File: src/rtl/multicycle_controller_if.sv
// Handshake bundle between the multi-cycle sequencer (master) and the
// datapath/memory side (slave).
interface multicycle_controller_if;
  logic       run;
  logic [6:0] opcode;
  logic       branch_taken;
  logic       imem_req;
  logic       imem_ack;
  logic       dmem_req;
  logic       dmem_we;
  logic       dmem_ack;
  logic       ir_write;
  logic       pc_write;
  logic       pc_src;
  logic       reg_write;
  logic       instr_retired;
  logic       fault;
  logic [1:0] fault_code;
  logic [2:0] state;

  modport master (
    input  run, opcode, branch_taken, imem_ack, dmem_ack,
    output imem_req, dmem_req, dmem_we, ir_write, pc_write, pc_src,
           reg_write, instr_retired, fault, fault_code, state
  );

  modport slave (
    output run, opcode, branch_taken, imem_ack, dmem_ack,
    input  imem_req, dmem_req, dmem_we, ir_write, pc_write, pc_src,
           reg_write, instr_retired, fault, fault_code, state
  );
endinterface

File: src/rtl/multicycle_controller.sv
// RV32 multi-cycle sequencer: FETCH/DECODE/EXECUTE/MEM/WB with sticky FAULT.
// Optional perf counters when MULTICYCLE_PERF_CNT_EN is defined.
module multicycle_controller #(
  parameter int WIDTH       = 32,
  parameter int MEM_TIMEOUT = 15
) (
  input  logic clk,
  input  logic rst_n,
  multicycle_controller_if.master bus
`ifdef MULTICYCLE_PERF_CNT_EN
  ,
  output logic [WIDTH-1:0] cycle_count,
  output logic [WIDTH-1:0] instret_count
`endif
);
  typedef enum logic [2:0] {
    S_IDLE = 3'd0, S_FETCH = 3'd1, S_DECODE = 3'd2, S_EXEC = 3'd3,
    S_MEM  = 3'd4, S_WB    = 3'd5, S_FAULT  = 3'd7
  } state_t;

  localparam logic [6:0] OP_R  = 7'b0110011;
  localparam logic [6:0] OP_I  = 7'b0010011;
  localparam logic [6:0] OP_LD = 7'b0000011;
  localparam logic [6:0] OP_ST = 7'b0100011;
  localparam logic [6:0] OP_BR = 7'b1100011;

  localparam int CW = (MEM_TIMEOUT < 1) ? 1 : $clog2(MEM_TIMEOUT + 1);
  // Counter value during request cycle n is n-1, so the last allowed cycle sees LIMIT.
  localparam logic [CW-1:0] LIMIT = CW'((MEM_TIMEOUT > 0) ? MEM_TIMEOUT - 1 : 0);

  state_t        st;
  logic [1:0]    fcode;
  logic          is_store;
  logic [CW-1:0] wait_cnt;

  logic is_alu, is_mem, is_branch, legal, timeout;
  logic retire_br, retire_st, retire_wb, retire;

  always_comb begin
    is_alu    = (bus.opcode == OP_R) || (bus.opcode == OP_I);
    is_mem    = (bus.opcode == OP_LD) || (bus.opcode == OP_ST);
    is_branch = (bus.opcode == OP_BR);
    legal     = is_alu || is_mem || is_branch;
    timeout   = (MEM_TIMEOUT != 0) && (wait_cnt == LIMIT);
    retire_br = (st == S_EXEC) && is_branch;
    retire_st = (st == S_MEM) && bus.dmem_ack && is_store;
    retire_wb = (st == S_WB);
    retire    = retire_br || retire_st || retire_wb;
  end

  always_comb begin
    bus.imem_req      = (st == S_FETCH);
    bus.dmem_req      = (st == S_MEM);
    bus.dmem_we       = (st == S_MEM) && is_store;
    bus.fault         = (st == S_FAULT);
    bus.fault_code    = fcode;
    bus.state         = st;
    bus.ir_write      = (st == S_FETCH) && bus.imem_ack;
    bus.pc_write      = retire;
    bus.pc_src        = retire_br && bus.branch_taken;
    bus.reg_write     = retire_wb;
    bus.instr_retired = retire;
  end

  always_ff @(posedge clk or negedge rst_n) begin
    if (!rst_n) begin
      st       <= S_IDLE;
      fcode    <= 2'b00;
      is_store <= 1'b0;
      wait_cnt <= '0;
    end else begin
      case (st)
        S_IDLE: if (bus.run) begin
          st       <= S_FETCH;
          wait_cnt <= '0;
        end
        S_FETCH: begin
          if (bus.imem_ack) st <= S_DECODE;
          else if (timeout) begin
            st    <= S_FAULT;
            fcode <= 2'b10;
          end else if (wait_cnt != '1) wait_cnt <= wait_cnt + 1'b1;
        end
        S_DECODE: begin
          if (legal) begin
            st       <= S_EXEC;
            is_store <= (bus.opcode == OP_ST);
          end else begin
            st    <= S_FAULT;
            fcode <= 2'b01;
          end
        end
        S_EXEC: begin
          if (is_alu) st <= S_WB;
          else if (is_mem) begin
            st       <= S_MEM;
            wait_cnt <= '0;
          end else begin
            st       <= bus.run ? S_FETCH : S_IDLE;
            wait_cnt <= '0;
          end
        end
        S_MEM: begin
          if (bus.dmem_ack) begin
            if (is_store) begin
              st       <= bus.run ? S_FETCH : S_IDLE;
              wait_cnt <= '0;
            end else st <= S_WB;
          end else if (timeout) begin
            st    <= S_FAULT;
            fcode <= 2'b11;
          end else if (wait_cnt != '1) wait_cnt <= wait_cnt + 1'b1;
        end
        S_WB: begin
          st       <= bus.run ? S_FETCH : S_IDLE;
          wait_cnt <= '0;
        end
        S_FAULT: st <= S_FAULT;
        default: st <= S_IDLE;
      endcase
    end
  end

`ifdef MULTICYCLE_PERF_CNT_EN
  always_ff @(posedge clk or negedge rst_n) begin
    if (!rst_n) begin
      cycle_count   <= '0;
      instret_count <= '0;
    end else begin
      if (st != S_IDLE && st != S_FAULT) cycle_count <= cycle_count + 1'b1;
      if (retire) instret_count <= instret_count + 1'b1;
    end
  end
`endif
endmodule
File: src/flat_wrapper.sv
// flat-port wrapper written by rule: the top's interface ports become plain ports
module multicycle_controller_flat 
#(
  parameter int WIDTH       = 32,
  parameter int MEM_TIMEOUT = 15
)
  (clk, rst_n, bus_run, bus_opcode, bus_branch_taken, bus_imem_ack, bus_dmem_ack, bus_imem_req, bus_dmem_req, bus_dmem_we, bus_ir_write, bus_pc_write, bus_pc_src, bus_reg_write, bus_instr_retired, bus_fault, bus_fault_code, bus_state);
  multicycle_controller_if bus_i ();
  input  logic clk;
  input  logic rst_n;
  input wire logic [$bits(bus_i.run)-1:0] bus_run;
  input wire logic [$bits(bus_i.opcode)-1:0] bus_opcode;
  input wire logic [$bits(bus_i.branch_taken)-1:0] bus_branch_taken;
  input wire logic [$bits(bus_i.imem_ack)-1:0] bus_imem_ack;
  input wire logic [$bits(bus_i.dmem_ack)-1:0] bus_dmem_ack;
  output wire logic [$bits(bus_i.imem_req)-1:0] bus_imem_req;
  output wire logic [$bits(bus_i.dmem_req)-1:0] bus_dmem_req;
  output wire logic [$bits(bus_i.dmem_we)-1:0] bus_dmem_we;
  output wire logic [$bits(bus_i.ir_write)-1:0] bus_ir_write;
  output wire logic [$bits(bus_i.pc_write)-1:0] bus_pc_write;
  output wire logic [$bits(bus_i.pc_src)-1:0] bus_pc_src;
  output wire logic [$bits(bus_i.reg_write)-1:0] bus_reg_write;
  output wire logic [$bits(bus_i.instr_retired)-1:0] bus_instr_retired;
  output wire logic [$bits(bus_i.fault)-1:0] bus_fault;
  output wire logic [$bits(bus_i.fault_code)-1:0] bus_fault_code;
  output wire logic [$bits(bus_i.state)-1:0] bus_state;
  assign bus_i.run = bus_run;
  assign bus_i.opcode = bus_opcode;
  assign bus_i.branch_taken = bus_branch_taken;
  assign bus_i.imem_ack = bus_imem_ack;
  assign bus_i.dmem_ack = bus_dmem_ack;
  assign bus_imem_req = bus_i.imem_req;
  assign bus_dmem_req = bus_i.dmem_req;
  assign bus_dmem_we = bus_i.dmem_we;
  assign bus_ir_write = bus_i.ir_write;
  assign bus_pc_write = bus_i.pc_write;
  assign bus_pc_src = bus_i.pc_src;
  assign bus_reg_write = bus_i.reg_write;
  assign bus_instr_retired = bus_i.instr_retired;
  assign bus_fault = bus_i.fault;
  assign bus_fault_code = bus_i.fault_code;
  assign bus_state = bus_i.state;
  multicycle_controller #(.WIDTH(WIDTH), .MEM_TIMEOUT(MEM_TIMEOUT)) u_core (.clk(clk), .rst_n(rst_n), .bus(bus_i));
endmodule
File: config.mk
export PLATFORM = asap7
export DESIGN_NAME = multicycle_controller_flat
export DESIGN_NICKNAME = d
export VERILOG_FILES = /design/src/rtl/multicycle_controller_if.sv /design/src/rtl/multicycle_controller.sv /design/src/flat_wrapper.sv
export SDC_FILE = /design/constraint.sdc
export NUM_CORES = 1
export LEC_CHECK = 0
export BUFFER_PORTS_ARGS = -buffer_cell BUFx2_ASAP7_75t_R
export CAP_MARGIN = 10
export CORE_AREA = 1.2 1.2 7.5 7.7
export CORNER = BC
export CTS_CLUSTER_DIAMETER = 50
export CTS_CLUSTER_SIZE = 40
export DETAILED_ROUTE_END_ITERATION = 8
export DIE_AREA = 0 0 8.7 8.9
export MAX_ROUTING_LAYER = M5
export PLACE_DENSITY = 0.66
export SLEW_MARGIN = 20
export SYNTH_ARGS = -nofsm -noshare
export SYNTH_HDL_FRONTEND = slang
export SYNTH_SLANG_ARGS = --single-unit
File: constraint.sdc
# times in ps, capacitances in fF
create_clock -name clk -period 230 [get_ports clk]
set_input_delay 11.5 -clock clk [delete_from_list [all_inputs] [get_ports clk]]
set_output_delay 11.5 -clock clk [all_outputs]
set_load 1 [all_outputs]
==> impl_metrics.toml, run 1 <==
[status]
status = "completed"

[clocking]
cts-root-buf = "BUFx2"
htreeDepth = 1
cts.path.max_buffers = 2
cts_buffers = 3
tritoncts = "built"
cts.sinks = 10
clk_latency_ps = 30
ctsResizeCount = 0
clk_pin_slew_ps = 15

[timing]
setup_viol = 0
relSlewSlack = 0.857
rsz0062_at_grt = "no"
min_period_over_period = 0.945
slew_violations = 0
finalCriticalPeriod_ps = 217
hold_viol = 0
max_slew.worst_pin.slew_ps = 45.8
setup_ws_ps = 12.6
final.setup.tns_ps = 0
clock_skew_ps = 1.77
fmax_ghz = 4.60

[floorplan]
pin_count = 27
dieArea_sq_um = 77.4
core_area_sq_um = 38.6
start_util = 0.344
die_h_microns = 8.90
die_x_microns = 8.70
rows = 23

[setup_path]
endpoint_kind = "primary output"
cp-start-kind = "flop"
critPathMaxFanout = 7
ff2ff_setup_slack_ps = 38
rr_startpoint = "u_core.bus.state[1]$_DFFE_PN0P_"
timing.rr.end = "u_core.wait_cnt[0]$_DFFE_PN0P_"
path_class = "reg2out"
cp.required_ps = 219
crit_path_start = "u_core.bus.state[1]$_DFFE_PN0P_"
reg2regPathDepth = 6
endpoint = "bus_instr_retired"
critPathArrivalTime_ps = 206

[drt]
first_pass_iters = 2
drt_iter0_markers = 62
via_count = 1130
wl_per_cell_microns = 1.55
drcViolationCount = 0
wirelength_microns = 303
vias_per_cell = 5.77
ant_nets = 0

[synth]
synth.distinct_cells = 37
synth_top_area_frac = 0.286
ys_warn_count = 1
synth_seq_area_share = 0.286
syn_area_sq_um = 13.3
netlist_top_cells_area = "DFFASRHQNx1 (29%), AND3x1 (5.3%), AO21x1 (5.3%), OR3x1 (5.3%), INVx1 (4.6%)"
syn_inst = 109
ys_ff_latch = 10
synth_top_area_cell = "DFFASRHQNx1"
avgSynthCellArea_sq_um = 0.122

[global_routing]
grt_pass1_wl_microns = 510
grt_max_degree = 13
overflow = 0
track_usage = 0.0659
grt_pass1_vias = 1124

[layout]
antenna_cells = 0
nets = 164
utilization = 0.446
drive_above_1_share = 0.433
nFillCells = 212
layout_commonest_cell = "BUFx2"
layout_common_cells = "BUFx2 (31), INVx1 (14), DFFASRHQNx1 (10), TIEHIx1 (10)"
area_delta_synth_final_pct = 29.6

[power_and_ir_drop]
pwr-share-clk = 0.125
p_sw_uw = 216
p_per_area_nw_per_um2 = 28100
pwr-share-seq = 0.203
intPower_uw = 267
cellLeakagePower_nw = 9.43
ir_drop_mv = 6.15
switching_share = 0.448
combPwrFrac = 0.672

[worst_hold_path]
hp-class = "in2async"

[placed_design]
hpwlAfterDp_microns = 244
gp_congestion = 0.549
port_buffers = 26
pre_cts_slack_ps = 33.9

[job]
drv_cap = 0
worst min path at each step:
| stage | startpoint | to | depth (start not counted) |
|---|---|---|---|
| 2_1_floorplan | rst_n | u_core.bus.fault_code[0]$_DFFE_PN0P_ | 0 |
| 3_5_place_dp | rst_n | u_core.bus.fault_code[0]$_DFFE_PN0P_ | 1 |
| 3_3_place_gp | rst_n | u_core.bus.fault_code[1]$_DFFE_PN0P_ | 1 |
| 5_1_grt | bus_opcode[4] | u_core.is_store$_DFFE_PN0P_ | 3 |
| 4_1_cts | rst_n | u_core.bus.fault_code[0]$_DFFE_PN0P_ | 3 |
| 6_report | rst_n | u_core.bus.fault_code[0]$_DFFE_PN0P_ | 3 |
power by group through the flow:
stage / sequential, mW / clock (mW) / combinational [mW]
after floorplan: 0.101 / 0 / 0.278
after global placement: 0.109 / 0 / 0.303
after detailed placement: 0.109 / 0 / 0.306
after CTS: 0.108 / 0.0616 / 0.308
after global routing: 0.0993 / 0.0641 / 0.341
final: 0.0980 / 0.0606 / 0.325
worst max-delay path, cell delays in order (launching register included):
cell and delay [ps]:
DFFASRHQNx1 56, BUFx3 25, OR4x1 27, OR4x1 31, AND3x1 15, INVx1 7, BUFx2 14
metal layers:
metal / global-route usage / routed length [microns] / vias up
M1: - / - / 456
M3: 0.0897 / 134 / 74
M7: - / 0 / -
M2: 0.119 / 130 / 594
M5: 0.0140 / 6 / 0
M4: 0.0242 / 32 / 6
M6: - / 0 / 0
per-stage QoR:
stage	total power [mW]	instance area [sq um]	hold WS [ps]	instances
floorplan	0.380	13.7	-5.40	118
global placement	0.412	16.5	16.5	188
detailed placement	0.415	16.5	16.3	188
CTS	0.478	17.0	2.34	194
global route	0.505	17.2	3.57	196
finish	0.483	17.2	3.05	196
repair_timing:
action	CTS	global route
setup buffers	0	2
hold endpoints to repair	10	0
setup endpoints to repair	0	2
hold buffers	2	0
final cells by class:
cell class	instances	area (sq um)	area share
Multi-Input combinational cell	76	7.92	0.461
Sequential cell	10	3.79	0.221
Timing Repair Buffer	33	2.48	0.144
Tap cell	46	1.34	0.0780
Inverter	17	0.831	0.0483
Tie cell	10	0.437	0.0254
Clock buffer	4	0.394	0.0229
sequential cells by signal (all words and copies together), names as in the netlist:
| name | cells |
|---|---|
| u_core.wait_cnt | 4 |
| u_core.bus.state | 3 |
| u_core.bus.fault_code | 2 |
| u_core.is_store | 1 |
Yosys cell counts:
library cell	count
NAND2x2	1
OAI21x1	2
OR3x1	8
AOI22x1	3
AND2x4	1
AND2x2	6
AO211x2	1
NAND2x1	4
AO32x1	1
OR5x1	2
DFFASRHQNx1	10
OA211x2	3
NOR2x1	6
TIEHIx1	1
BUFx6f	3
OR2x2	2
INVx1	14
AND3x1	8
INVx3	1
OA21x2	4
AO32x2	1
OA33x2	1
NOR2x2	1
INVx4	1
BUFx8	1
BUFx2	1
OR4x1	4
NAND3x1	1
OR2x4	1
AO21x2	1
AND5x1	1
AOI21x1	1
AND4x2	2
INVx2	1
AND4x1	1
NOR3x1	1
AO21x1	8
logic make-up (layout without fill, tap and decap cells):
logic type / Yosys count / in the layout / share of synthesized area
AOI/OAI and AO/OA: 26 / 26 / 0.224
buffers and inverters: 22 / 54 / 0.114
DFF: 10 / 10 / 0.286
other: 1 / 10 / 0.00330
and+or+nand+nor: 50 / 50 / 0.373
Power figures use the tool's default switching activity.
==> run 2, diff against run 1 <==
--- a/config.mk
+++ b/config.mk
@@ -7,14 +7,14 @@
 export LEC_CHECK = 0
 export BUFFER_PORTS_ARGS = -buffer_cell BUFx2_ASAP7_75t_R
 export CAP_MARGIN = 10
-export CORE_AREA = 1.2 1.2 7.5 7.7
+export CORE_AREA = 1.2 1.2 7.1 7.3
 export CORNER = BC
 export CTS_CLUSTER_DIAMETER = 50
 export CTS_CLUSTER_SIZE = 40
 export DETAILED_ROUTE_END_ITERATION = 8
-export DIE_AREA = 0 0 8.7 8.9
+export DIE_AREA = 0 0 8.3 8.5
 export MAX_ROUTING_LAYER = M5
-export PLACE_DENSITY = 0.66
+export PLACE_DENSITY = 0.72
 export SLEW_MARGIN = 20
 export SYNTH_ARGS = -nofsm -noshare
 export SYNTH_HDL_FRONTEND = slang
==> run 2 against run 1 <==
  * Count of clock-buffer cells in the layout unchanged
  * Global-route usage increased by 0.46 points
  * First-iteration DRC count down 4.8%
  * Sequential share of layout area down 0.15 points
  * Wire length fell by 1.7%
  * Non-clock buffer count is 2 higher
  * Cell area rose by 0.68%
  * Die area is 8.9% lower
  * Final cell count is the same
  * Via count grew 3.3%
==> impl_metrics.toml, run 2 (same netlist as run 1, synthesis figures left out) <==
[setup_path]
cp_slowest_stage_delay_ps = 49
reg2regPathDepth = 7
crit_top_cell = "OR4x1"
path_buf_inv = 3
cp.required_ps = 219
critPathMaxFanout = 9
endpoint_kind = "primary output"
path_class = "reg2out"
cp_cell_sequence = "BUFx3, OR4x1, OR4x1, AND3x1, INVx1, BUFx2"
cp-start-kind = "flop"
critPathArrivalTime_ps = 199
critPathTopFamily = "simple AND/OR/NAND/NOR gates"
cp.depth = 6
cp_slowest_cell = "DFFASRHQNx1"

[layout]
top_register = "u_core.wait_cnt"
drive_above_1_share = 0.441
nFillCells = 185
utilization = 0.500
antenna_cells = 0
nets = 166
largest_reg_flops = 4
area_delta_synth_final_pct = 30.4
layout_common_cells = "BUFx2 (31), INVx1 (14), DFFASRHQNx1 (10), TIEHIx1 (10)"
layout_commonest_cell = "BUFx2"

[global_routing]
track_usage = 0.0705
grt_max_degree = 13
grt_pass1_wl_microns = 484
overflow = 0
grt_pass1_vias = 1090

[drt]
vias_per_cell = 5.95
wl_per_cell_microns = 1.52
drt_iter0_markers = 59
via_count = 1167
ant_nets = 0
drcViolationCount = 0
first_pass_iters = 2
wirelength_microns = 298

[timing]
min_period_over_period = 0.914
final.setup.tns_ps = 0
relSlewSlack = 0.854
finalCriticalPeriod_ps = 210
clock_skew_ps = 2.17
hold_viol = 0
fmax_ghz = 4.76
max_slew.worst_pin.slew_ps = 46.6
setup_ws_ps = 19.8
rsz0062_at_grt = "no"
slew_violations = 0
setup_viol = 0

[floorplan]
die_h_microns = 8.50
core_area_sq_um = 34.6
pin_count = 27
start_util = 0.383
rows = 22
dieArea_sq_um = 70.6
die_x_microns = 8.30

[power_and_ir_drop]
p_per_area_nw_per_um2 = 28300
p_total_uw = 489
ir_drop_mv = 13.7
cellLeakagePower_nw = 9.61

[placed_design]
port_buffers = 26
hpwlAfterDp_microns = 233
pre_cts_slack_ps = 34.1
gp_congestion = 0.539

[clocking]
clk_pin_slew_ps = 16
htreeDepth = 1
clk_latency_ps = 30
cts.sinks = 10
tritoncts = "built"
cts.path.max_buffers = 2
cts-root-buf = "BUFx2"
cts_buffers = 3

[status]
status = "completed"

[worst_hold_path]
hp-class = "in2async"

[job]
drv_cap = 0
[run 2: path summary, 6_finish.rpt]
kind | endpoint | start | slack (ps)
hold / removal | u_core.bus.fault_code[0]$_DFFE_PN0P_ | rst_n | 3
setup / recovery | bus_instr_retired | u_core.bus.state[1]$_DFFE_PN0P_ | 20
min in group clk | u_core.is_store$_DFFE_PN0P_ | bus_opcode[4] | 6
max in group asynchronous | u_core.bus.state[0]$_DFFE_PN0P_ | rst_n | 215
setup reg to reg | u_core.wait_cnt[0]$_DFFE_PN0P_ | u_core.bus.state[2]$_DFFE_PN0P_ | 44
hold reg to reg | u_core.wait_cnt[1]$_DFFE_PN0P_ | u_core.wait_cnt[1]$_DFFE_PN0P_ | 45
[run 2: report_power, final]
part / internal (mW) / switching [mW]
logic: 0.160 / 0.174
registers: 0.0764 / 0.0188
clock network: 0.0369 / 0.0236
[run 2: layout make-up]
class | instances | area, sq um | area share
inverters | 17 | 0.831 | 0.0480
repair buffers | 35 | 2.65 | 0.153
well taps | 44 | 1.28 | 0.0741
multi-input cells | 76 | 7.92 | 0.457
flip-flops and latches | 10 | 3.79 | 0.219
clock buffers | 4 | 0.394 | 0.0227
tie cells | 10 | 0.437 | 0.0253
[run 2: layer usage]
layer	track usage	vias up	wire (microns)
M6	-	0	0
M4	0.0213	8	35
M5	0.0214	0	12
M3	0.104	72	132
M7	-	-	0
M1	-	460	-
M2	0.118	627	117
[run 2: per-stage QoR]
stage / cell area (sq um) / std cells / hold WS [ps]
finish: 17.3 / 196 / 2.84
global route: 17.3 / 196 / 3.99
global placement: 16.4 / 186 / 16.3
detailed placement: 16.4 / 186 / 16.2
floorplan: 13.7 / 118 / -5.40
CTS: 17.0 / 192 / 3.01
[run 2: worst reg2reg max path, stage by stage, from the launching register on]
cell	delay, ps
DFFASRHQNx1	40
BUFx3	19
BUFx3	17
NAND2x1	11
OR2x4	29
NAND2x2	14
AO211x2	23
AO32x2	20
[run 2: what timing repair did]
| item | CTS | global route |
|---|---|---|
| setup buffers | 0 | 4 |
| hold buffers | 2 | 0 |
| endpoints found under the hold margin | 10 | 0 |
| resized for setup | 0 | 0 |
| setup endpoints to repair | 0 | 2 |
